File: src/rtl/prim_dup_count.sv
// Hardened saturating up/down counter with a complementary shadow register.
// Any disagreement between the two copies raises err_o.
module prim_dup_count #(
    parameter int unsigned Width            = 8,
    parameter int unsigned ResetValue       = 0,
    parameter bit          EnableAlertLatch = 1'b1
) (
    input  logic             clk_i,
    input  logic             rst_i,
    input  logic             clr_i,
    input  logic             set_i,
    input  logic [Width-1:0] set_cnt_i,
    input  logic             incr_en_i,
    input  logic             decr_en_i,
    input  logic [Width-1:0] step_i,
    output logic [Width-1:0] cnt_o,
    output logic [Width-1:0] cnt_next_o,
    output logic             sat_o,
    output logic             err_o
);

    localparam logic [Width-1:0] MaxVal   = '1;
    localparam logic [Width-1:0] ResetCnt = ResetValue[Width-1:0];

    logic [Width-1:0] r_up;
    logic [Width-1:0] r_dn;
    logic             r_sat;
    logic             r_err;

    logic [Width:0]   w_up_add;
    logic [Width:0]   w_up_sub;
    logic [Width:0]   w_dn_add;
    logic [Width:0]   w_dn_sub;
    logic [Width-1:0] w_up_next;
    logic [Width-1:0] w_dn_next;
    logic             w_sat_next;
    logic             w_mismatch;

    // Each copy does its own carry/borrow arithmetic so a fault in one is never masked.
    assign w_up_add = {1'b0, r_up} + {1'b0, step_i};
    assign w_up_sub = {1'b0, r_up} - {1'b0, step_i};
    assign w_dn_add = {1'b0, r_dn} + {1'b0, step_i};
    assign w_dn_sub = {1'b0, r_dn} - {1'b0, step_i};

    always_comb begin
        w_up_next  = r_up;
        w_dn_next  = r_dn;
        w_sat_next = 1'b0;
        if (clr_i) begin
            w_up_next = '0;
            w_dn_next = MaxVal;
        end else if (set_i) begin
            w_up_next = set_cnt_i;
            w_dn_next = ~set_cnt_i;
        end else if (incr_en_i && !decr_en_i) begin
            w_up_next  = w_up_add[Width] ? MaxVal : w_up_add[Width-1:0];
            w_dn_next  = w_dn_sub[Width] ? '0 : w_dn_sub[Width-1:0];
            w_sat_next = w_up_add[Width];
        end else if (decr_en_i && !incr_en_i) begin
            w_up_next  = w_up_sub[Width] ? '0 : w_up_sub[Width-1:0];
            w_dn_next  = w_dn_add[Width] ? MaxVal : w_dn_add[Width-1:0];
            w_sat_next = w_up_sub[Width];
        end
    end

    assign w_mismatch = (r_up != ~r_dn);

    always_ff @(posedge clk_i) begin
        if (rst_i) begin
            r_up  <= ResetCnt;
            r_dn  <= MaxVal - ResetCnt;
            r_sat <= 1'b0;
            r_err <= 1'b0;
        end else begin
            r_up  <= w_up_next;
            r_dn  <= w_dn_next;
            r_sat <= w_sat_next;
            r_err <= r_err | w_mismatch;
        end
    end

    assign cnt_o      = r_up;
    assign cnt_next_o = w_up_next;
    assign sat_o      = r_sat;
    assign err_o      = EnableAlertLatch ? (r_err | w_mismatch) : w_mismatch;

endmodule
File: config.mk
export PLATFORM = asap7
export DESIGN_NAME = prim_dup_count
export DESIGN_NICKNAME = d
export VERILOG_FILES = /design/src/rtl/prim_dup_count.sv
export SDC_FILE = /design/constraint.sdc
export NUM_CORES = 1
export LEC_CHECK = 0
export BUFFER_PORTS_ARGS = -buffer_cell BUFx3_ASAP7_75t_R
export CAP_MARGIN = 15
export CORE_MARGIN = 1
export CORE_UTILIZATION = 50
export CORNER = WC
export CTS_CLUSTER_SIZE = 30
export DETAILED_ROUTE_END_ITERATION = 10
export GPL_TIMING_DRIVEN = 0
export MAX_ROUTING_LAYER = M5
export PLACE_DENSITY = 0.72
export SYNTH_ARGS = -nofsm -noshare
export SYNTH_HDL_FRONTEND = slang
export SYNTH_SLANG_ARGS = --single-unit
File: constraint.sdc
# times in ps, capacitances in fF
create_clock -name clk_i -period 1230 [get_ports clk_i]
set_input_delay 61.5 -clock clk_i [delete_from_list [all_inputs] [get_ports clk_i]]
set_output_delay 61.5 -clock clk_i [all_outputs]
set_load 10 [all_outputs]
==> metrics, run 1 <==
Initial DRT Pass Iterations 6; first-pass GRT wire length 1611 µm; Worst path max stage delay 107 ps; GPL Wtd Cong 0.6558; die height 11.04 µm; Clk pin slew, worst setup/hold paths 59 ps; M2 Routed Length 394 µm; TritonCTS buffer count 3; DRT iter0 DRCs 110; Slew @ Worst Pin 129.5 ps; hold crit path type in2reg; initial core utilization 0.5115; Clock Tree Buf Depth 2; Row Count 33; clock root cell BUFx2; setup TNS 0 ps; die area 121.9 µm²; area grow syn2layout 13.88%; H-tree Lvls 1; crit-path most repeated cell INVx1; PwrDens 1229 nW/µm²; I/O Buffers 39; number of global-route vias before repair 3,203; Top Family by Delay on Critical Path compound AO/OA/AOI/OAI gates; area leader, netlist DFFHQNx1; Crit-path slowest cell DFFHQNx1; DR vias 3,435; crit end category primary output; Hold Buf Count CTS 0; WP buf/inv 5; yosys warns 1; fin crit share 0.7132; total gr overflow 0; Design Area, Final 46.52 µm²; final setup vio count 0; Post-synth ARST share 0; Syn Std Cell Area 40.85 µm²; Routed WL per cell 2.229 µm; CTS tree done; share of cells above drive strength 1 0.5193; Skew-Pair Late Insertion Delay 73 ps; relative slew slack 0.5952; Leak 562.4 nW; Fin Hold WS 19.56 ps; Die Wd 11.04 µm; critical path type reg2out; critical-path cell list INVx1 > NAND2x1 > INVx1 > FAx1 > INVx1 > MAJx2 > AO221x1 > OA211x2 > OA21x2 > OR2x2 > OR3x1 > OA211x2 > BUFx3 > BUFx3; post_cts resized 0; share of the synthesized area in the top cell type 0.1285; Avg Cell Area, Syn 0.1181 µm²; M4 Wirelength 100 µm; Hold Vio Cnt, Final 0; distinct cell type count after synthesis 39; syn_nets 373; predominant post-synthesis flop cell DFFHQNx1; Synth area leaders DFFHQNx1 13%, XNOR2x2 12%, MAJx2 8.0%; Post-Route WL 1014 µm; Routed Antenna Nets 0; sequential fraction of the synthesis area 0.1285; detailed-routed wire length on M3 501 µm; Top Ports 40; post-layout min period 877.2 ps; Layout Nets 417; gr usage total 0.1338; Slew Limit Fails 0; post-synthesis register bit count 18; maxcap violations 0; number of clock sinks 18; cell count after synthesis 346; CP Data Required Time 1169 ps; CP arrival 816 ps; vias per std cell 7.549; FMAX 1140 MHz; Worst Skew 5.758 ps; HPWL Detailed 787.5 µm; pin count of the biggest net entering global routing 11; DRC Markers 0; buffer count from post-CTS setup fixing 0; RSZ-0062 raised after global routing false; Antenna diodes 0; CP Max Fanout 5; status finished clean; Pwr Total 0.00005719 W; worst vdd ir 0.4063 mV; Core ar. 79.87 µm²; DP Area 46.19 µm²; CP Launch Type flop
[sequential cells by signal (all words and copies together), names as in the netlist]
signal	flops
cnt_o	8
r_dn	8
r_err	1
sat_o	1
[cells by family (layout without fill, tap and decap cells)]
kind of cell	Yosys count	after routing	synth area share
and+or+nand+nor	106	106	0.2384
AOI/OAI and AO/OA	90	90	0.2741
buffers and inverters	65	108	0.1074
xor gates and xnor gates	37	37	0.1463
adders and majority gates	30	30	0.1053
DFF	18	18	0.1285
[metal layers]
metal	GRT usage	part of all wire	vias up
M7	-	0	-
M6	-	0	0
M5	0.01638	0.016	0
M4	0.01774	0.099	19
M3	0.2156	0.49	228
M2	0.2445	0.39	1875
M1	-	-	1313
[placed cells by master (no fill, tap or decap), drive strengths merged, types with 3 or more instances in the layout]
cell type	netlist	final
AND2	21	21
INV	38	38
DFFHQN	18	18
AND4	7	7
BUF	27	70
AO22	6	6
NOR2	5	5
NAND2	30	30
AO221	19	19
MAJ	25	25
AOI21	6	6
AO21	15	15
OA211	20	20
FA	5	5
AND3	15	15
OR2	6	6
OR5	3	3
XNOR2	33	33
XOR2	4	4
OR3	8	8
AO222	3	3
OA21	11	11
OR4	9	9
[worst min-delay path: stages]
cell and delay, ps:
BUFx3 20, INVx1 15, AND4x1 27
[power breakdown]
part	internal [W]	leakage (nW)	switching [W]
clock network	0.00000312	4.71	0.00000529
logic	0.0000163	504	0.0000168
registers	0.0000144	53.9	0.000000777
[cells in the mapped netlist, types with 5 or more instances]
library cell  count
XNOR2x2          30
NAND2x1          30
AOI21x1           6
AND2x2           20
INVx2             5
AO22x1            6
OA211x2          20
OA21x2           11
OR3x1             8
NOR2x1            5
BUFx3            10
DFFHQNx1         18
INVx1            31
AO21x1           15
FAx1              5
OR2x2             6
BUFx2            12
AND4x1            7
AND3x1           15
OR4x1             9
AO221x1          19
MAJx2            25
[through the flow]
step,instances,util,setup slack (ps)
after CTS,455,0.5825,360.7
final,455,0.5825,352.8
after global routing,455,0.5825,324.8
after detailed placement,451,0.5783,453.3
after global placement,451,0.5783,456.4
after floorplan,346,-,453.9
[final timing paths]
check	end	startpoint	cells after the start	slack (ps)
setup reg to reg	cnt_o[2]$_SDFF_PP0_	cnt_o[0]$_SDFF_PP0_	13	541
setup / recovery	cnt_next_o[2]	cnt_o[0]$_SDFF_PP0_	14	353
hold reg to reg	r_dn[0]$_SDFFE_PP1P_	r_dn[0]$_SDFFE_PP1P_	2	119
hold / removal	cnt_o[4]$_SDFF_PP0_	rst_i	3	20
[final cells by class]
class                   count  area [µm²]
inverters                  38       1.793
well taps                  66       1.925
fillers                   480       33.34
plain buffers              27       2.595
multi-input cells         263       31.22
repair buffers             39       3.412
flip-flops and latches     18       5.249
clock buffers               4      0.3353
(Power assumes the default switching activity.)
==> inputs of run 2 (changes only) <==
--- a/config.mk
+++ b/config.mk
@@ -5,6 +5,7 @@
 export SDC_FILE = /design/constraint.sdc
 export NUM_CORES = 1
 export LEC_CHECK = 0
+export ABC_AREA = 1
 export BUFFER_PORTS_ARGS = -buffer_cell BUFx3_ASAP7_75t_R
 export CAP_MARGIN = 15
 export CORE_MARGIN = 1
@@ -14,7 +15,7 @@
 export DETAILED_ROUTE_END_ITERATION = 10
 export GPL_TIMING_DRIVEN = 0
 export MAX_ROUTING_LAYER = M5
-export PLACE_DENSITY = 0.72
+export PLACE_DENSITY = 0.74
 export SYNTH_ARGS = -nofsm -noshare
 export SYNTH_HDL_FRONTEND = slang
 export SYNTH_SLANG_ARGS = --single-unit
==> constraint.sdc (replaced) <==
# times in ps, capacitances in fF
create_clock -name clk_i -period 805 [get_ports clk_i]
set_input_delay 40.25 -clock clk_i [delete_from_list [all_inputs] [get_ports clk_i]]
set_output_delay 40.25 -clock clk_i [all_outputs]
set_load 10 [all_outputs]
==> run 2 against run 1 <==
Compared with the run above:
- non-clock buffer count down 17
- cell count grew 13%
- synthesized cell count grew 18%
- routed wire length down 11%
- critical endpoint is now cnt_next_o[3]
- sequential share of layout area shrank 0.46 points
- design area grew 4.2%
- total power is 65% higher
- count of clock-buffer cells in the layout did not move
==> metrics, run 2 <==
initial core utilization 0.5107; gr usage total 0.1219; Synth area leaders OAI21x1 12%, DFFHQNx1 12%, NOR2x1 12%; buffer count from post-CTS setup fixing 0; reg-to-reg startpoint cnt_o[1]$_SDFF_PP0_; Worst Skew 7.146 ps; fin crit share 0.8660; die area 127.8 µm²; Leak 535.3 nW; die height 11.30 µm; critical path type reg2out; share of the synthesized area in the top cell type 0.1239; commonest non-fill, non-tap cell in the layout INVx1; TritonCTS buffer count 3; relative slew slack 0.5367; sequential fraction of the synthesis area 0.1213; CP startpoint cnt_o[1]$_SDFF_PP0_; Routed Antenna Nets 0; CP Data Required Time 765 ps; Clk pin slew, worst setup/hold paths 55 ps; maxcap violations 0; Routed WL per cell 1.755 µm; reg2reg setup slack 266 ps; post-synthesis register bit count 18; status finished clean; crit end category primary output; HPWL Detailed 788.1 µm; commonest cells after routing, fill and taps aside 69 x INVx1, 58 x NOR2x1, 47 x NAND2x1; DR vias 3,270; Core ar. 84.77 µm²; Post-synth ARST share 0; M2 Routed Length 351 µm; DRC Markers 0; pin count of the biggest net entering global routing 11; Slew Limit Fails 0; hold path depth 4; hold crit path type in2reg; worst vdd ir 0.6619 mV; fill count 484; area grow syn2layout 12.02%; Hold Buf Count CTS 0; CP Max Fanout 7; post_cts resized 0; r2r worst-path depth 10; syn_nets 436; predominant post-synthesis flop cell DFFHQNx1; critical path endpoint cnt_next_o[3]; number of clock sinks 18; yosys warns 1; first-pass GRT wire length 1517 µm; distinct cell type count after synthesis 32; total gr overflow 0; Row Count 34; Critical R2R Capture cnt_o[3]$_SDFF_PP0_; Skew-Pair Late Insertion Delay 70 ps; GPL Wtd Cong 0.6254; Syn Std Cell Area 43.29 µm²; area leader, netlist OAI21x1; H-tree Lvls 1; setup TNS 0 ps; Clock Tree Buf Depth 2; Antenna diodes 0; top post-synthesis cells by count 69 x INVx1, 58 x NOR2x1, 47 x NAND2x1; uppermost layer routed M5; share of cells above drive strength 1 0.2735; Fin Hold WS 6.044 ps; Layout Nets 474; final setup vio count 0; vias per std cell 6.362; detailed-routed wire length on M3 456 µm; FMAX 1435 MHz; top-count cell post-synth INVx1; Initial DRT Pass Iterations 3; clock root cell BUFx2; DRT iter0 DRCs 101; CTS tree done; Top Ports 40; Hold Vio Cnt, Final 0; Post-Route WL 902 µm; RSZ-0062 raised after global routing false; Avg Cell Area, Syn 0.1058 µm²; number of global-route vias before repair 3,324; I/O Buffers 33; Die Wd 11.30 µm; Slew @ Worst Pin 148.3 ps; CP Launch Type flop; post-layout min period 697.1 ps; M4 Wirelength 86 µm; CP arrival 657 ps; cell count after synthesis 409; PwrDens 1946 nW/µm²
==> run 2: cell types whose count changed in the layout (fill, tap and decap cells not counted), sizes merged, moves of 19 or more <==
cell | before | now
NOR2 | 5 | 59
OAI21 | 2 | 46
INV | 38 | 76
AOI21 | 6 | 36
XNOR2 | 33 | 11
OA211 | 20 | 0
MAJ | 25 | 6
==> run 2: where the power goes <==
group / total [W] / switching, W / internal [W]
Sequential: 0.0000238 / 0.00000161 / 0.0000222
Clock: 0.0000118 / 0.00000702 / 0.00000476
Combinational: 0.0000588 / 0.0000345 / 0.0000238
==> run 2: logic make-up after synthesis <==
| family | share of synthesized area |
|---|---|
| flops | 0.1213 |
| compound gates | 0.3331 |
| simple gates | 0.2856 |
| buf+inv | 0.1179 |
| xor+xnor | 0.1004 |
| fa+ha+maj | 0.04176 |
==> run 2: layer usage <==
| metal | up-vias | global-route usage |
|---|---|---|
| M7 | - | - |
| M6 | 0 | - |
| M5 | 0 | 0.006662 |
| M4 | 10 | 0.02377 |
| M3 | 137 | 0.2024 |
| M2 | 1766 | 0.2167 |
| M1 | 1357 | - |
==> run 2: cell type report <==
cell class | instances | area, µm² | area share
repair buffers | 33 | 2.887 | 0.05953
inverters | 76 | 3.470 | 0.07156
flip-flops and latches | 18 | 5.249 | 0.1082
clock buffers | 4 | 0.3353 | 0.006915
multi-input cells | 299 | 32.94 | 0.6792
plain buffers | 16 | 1.633 | 0.03367
well taps | 68 | 1.983 | 0.04089
==> run 2: worst min path at each step <==
stage                            start              endpoint
after global routing      set_cnt_i[0]  r_dn[0]$_SDFFE_PP1P_
final                     set_cnt_i[6]  r_dn[6]$_SDFFE_PP1P_
after detailed placement  set_cnt_i[6]  r_dn[6]$_SDFFE_PP1P_
after global placement    set_cnt_i[0]  r_dn[0]$_SDFFE_PP1P_
after CTS                 set_cnt_i[0]  r_dn[0]$_SDFFE_PP1P_
after floorplan           set_cnt_i[0]  r_dn[0]$_SDFFE_PP1P_
==> run 2: worst max-delay path, cell delays in order, from the launching register on <==
cell,delay (ps)
DFFHQNx1,127
INVx1,59
FAx1,49
INVx1,29
AND2x2,39
OAI21x1,32
OAI21x1,26
AOI21x1,73
OAI21x1,41
AOI21x1,40
NOR2x1,23
BUFx3,48
==> run 2: through the flow <==
stage	instances	area (µm²)	utilization	setup WS, ps	total power, W
floorplan	409	43.29	-	169.9	0.00007470
global placement	510	48.16	0.5681	202.5	0.00008282
detailed placement	510	48.16	0.5681	197.7	0.00008343
CTS	514	48.49	0.5721	111.1	0.00009462
global route	514	48.49	0.5721	86.51	0.00009801
finish	514	48.49	0.5721	107.9	0.00009437
==> inputs of run 3 (changes only) <==
--- a/config.mk
+++ b/config.mk
@@ -5,7 +5,6 @@
 export SDC_FILE = /design/constraint.sdc
 export NUM_CORES = 1
 export LEC_CHECK = 0
-export ABC_AREA = 1
 export BUFFER_PORTS_ARGS = -buffer_cell BUFx3_ASAP7_75t_R
 export CAP_MARGIN = 15
 export CORE_MARGIN = 1
@@ -15,7 +14,7 @@
 export DETAILED_ROUTE_END_ITERATION = 10
 export GPL_TIMING_DRIVEN = 0
 export MAX_ROUTING_LAYER = M5
-export PLACE_DENSITY = 0.74
+export PLACE_DENSITY = 0.75
 export SYNTH_ARGS = -nofsm -noshare
 export SYNTH_HDL_FRONTEND = slang
 export SYNTH_SLANG_ARGS = --single-unit
==> run 3 against run 2 <==
Compared with the run above:
- routed wire length grew 11%
- count of clock-buffer cells in the layout is the same
- die area shrank 4.6%
- fmax shrank 12%
- total power shrank 7.1%
- flip-flop and latch count is the same
- design area shrank 2.3%
- via count grew 7.5%
- sequential share of layout area grew 0.26 points
- worst setup slack lost 93 ps
- worst hold slack gained 0.63 ps
- register-to-register slack lost 100 ps
==> metrics, run 3 (synthesis results as in run 1) <==
Row Count 33; Core ar. 79.87 µm²; CP Launch Type flop; worst vdd ir 0.7434 mV; Leak 578.3 nW; FMAX 1266 MHz; DRC Markers 0; number of clock sinks 18; GPL Wtd Cong 0.6560; r2r worst-path depth 12; Layout Nets 426; share of cells above drive strength 1 0.5352; Top Ports 40; CP Data Required Time 765 ps; CP arrival 749 ps; I/O Buffers 39; critical path type reg2out; status finished clean; gr usage total 0.1294; Setup WS post-layout 15.37 ps; Pwr Total 0.00008763 W; worst slack at placement 51.15 ps; Die Wd 11.04 µm; Initial DRT Pass Iterations 4; Clock Tree Buf Depth 2; hold crit path type in2reg; Post-Route WL 1003 µm; RSZ-0062 raised after global routing false; die height 11.04 µm; DR vias 3,514; hold path depth 3; reg2reg setup slack 164 ps; number of global-route vias before repair 3,146; first-pass GRT wire length 1557 µm; Slew Limit Fails 0; clock root cell BUFx2; CP Max Fanout 5; TritonCTS buffer count 3; PwrDens 1850 nW/µm²; crit end category primary output; commonest cells after routing, fill and taps aside 48 x BUFx3, 30 x INVx1, 30 x XNOR2x2; H-tree Lvls 1; CTS tree done; relative slew slack 0.6050; vias per std cell 7.573; HPWL Detailed 785.6 µm; fin crit share 0.9809; pin count of the biggest net entering global routing 11; Routed Antenna Nets 0; commonest non-fill, non-tap cell in the layout BUFx3; initial core utilization 0.5115; Hold Path End r_dn[2]$_SDFFE_PP1P_; Slew @ Worst Pin 126.4 ps; setup TNS 0 ps; Critical R2R Capture cnt_o[3]$_SDFF_PP0_; Worst Skew 7.707 ps; Antenna diodes 0; Hold Crit Start set_cnt_i[2]; Fin Hold WS 6.676 ps; total gr overflow 0; area grow syn2layout 15.95%; Routed WL per cell 2.162 µm; DRT iter0 DRCs 122; Skew-Pair Late Insertion Delay 74 ps; reg-to-reg startpoint cnt_o[0]$_SDFF_PP0_; Clk pin slew, worst setup/hold paths 61 ps; die area 121.9 µm²; final setup vio count 0; maxcap violations 0; Hold Vio Cnt, Final 0; post-layout min period 789.6 ps
[run 3: what timing repair did]
item,4_1_cts,5_1_grt
hold endpoints to repair,1,0
hold buffers,1,0
setup endpoints to repair,3,3
pin swaps,1,2
gates resized for setup,2,2
setup buffers,2,6
[run 3: per-layer routing]
metal	track usage	wire length [µm]	vias to the layer above
M6	-	0	0
M3	0.2113	502	271
M1	-	-	1331
M2	0.2295	362	1890
M7	-	0	-
M4	0.02332	123	22
M5	0.01365	14	0
[run 3: worst max-delay path, stage by stage, from the launching register on]
cell and delay (ps):
DFFHQNx1 101, BUFx2 44, AND2x2 35, FAx1 36
MAJx2 54, AO221x1 49, AO222x2 79, AND2x4 42
AO32x1 44, OR4x1 62, OA211x2 56, BUFx3 28
BUFx3 43
[run 3: power by group]
group	switching, W	total (W)	internal, W
registers	0.00000112	0.0000232	0.0000220
clock network	0.00000783	0.0000126	0.00000476
logic	0.0000258	0.0000518	0.0000255
[run 3: layout make-up]
class | count | area (µm²)
fill | 460 | 32.50
multi-input combinational | 263 | 31.36
sequential | 18 | 5.249
timing repair buffer | 48 | 4.097
buffer | 27 | 2.595
tap | 66 | 1.925
inverter | 38 | 1.808
clock buffer | 4 | 0.3353
[run 3: how the worst max path moves through the flow]
stage / to / slack (ps) / depth (start not counted) / startpoint
after floorplan: cnt_next_o[2] / 50 / 13 / cnt_o[0]$_SDFF_PP0_
after global placement: cnt_next_o[2] / 52 / 14 / cnt_o[0]$_SDFF_PP0_
after detailed placement: cnt_next_o[2] / 51 / 14 / cnt_o[0]$_SDFF_PP0_
after CTS: cnt_next_o[2] / 2 / 12 / cnt_o[1]$_SDFF_PP0_
after global routing: cnt_next_o[6] / 0.8 / 12 / cnt_o[0]$_SDFF_PP0_
final: cnt_next_o[6] / 15 / 12 / cnt_o[0]$_SDFF_PP0_
[run 3: metrics by stage]
stage / cell area (µm²) / std cells / util
floorplan: 40.85 / 346 / -
global placement: 46.19 / 451 / 0.5783
detailed placement: 46.19 / 451 / 0.5783
CTS: 46.82 / 458 / 0.5862
global route: 47.37 / 464 / 0.5931
finish: 47.37 / 464 / 0.5931
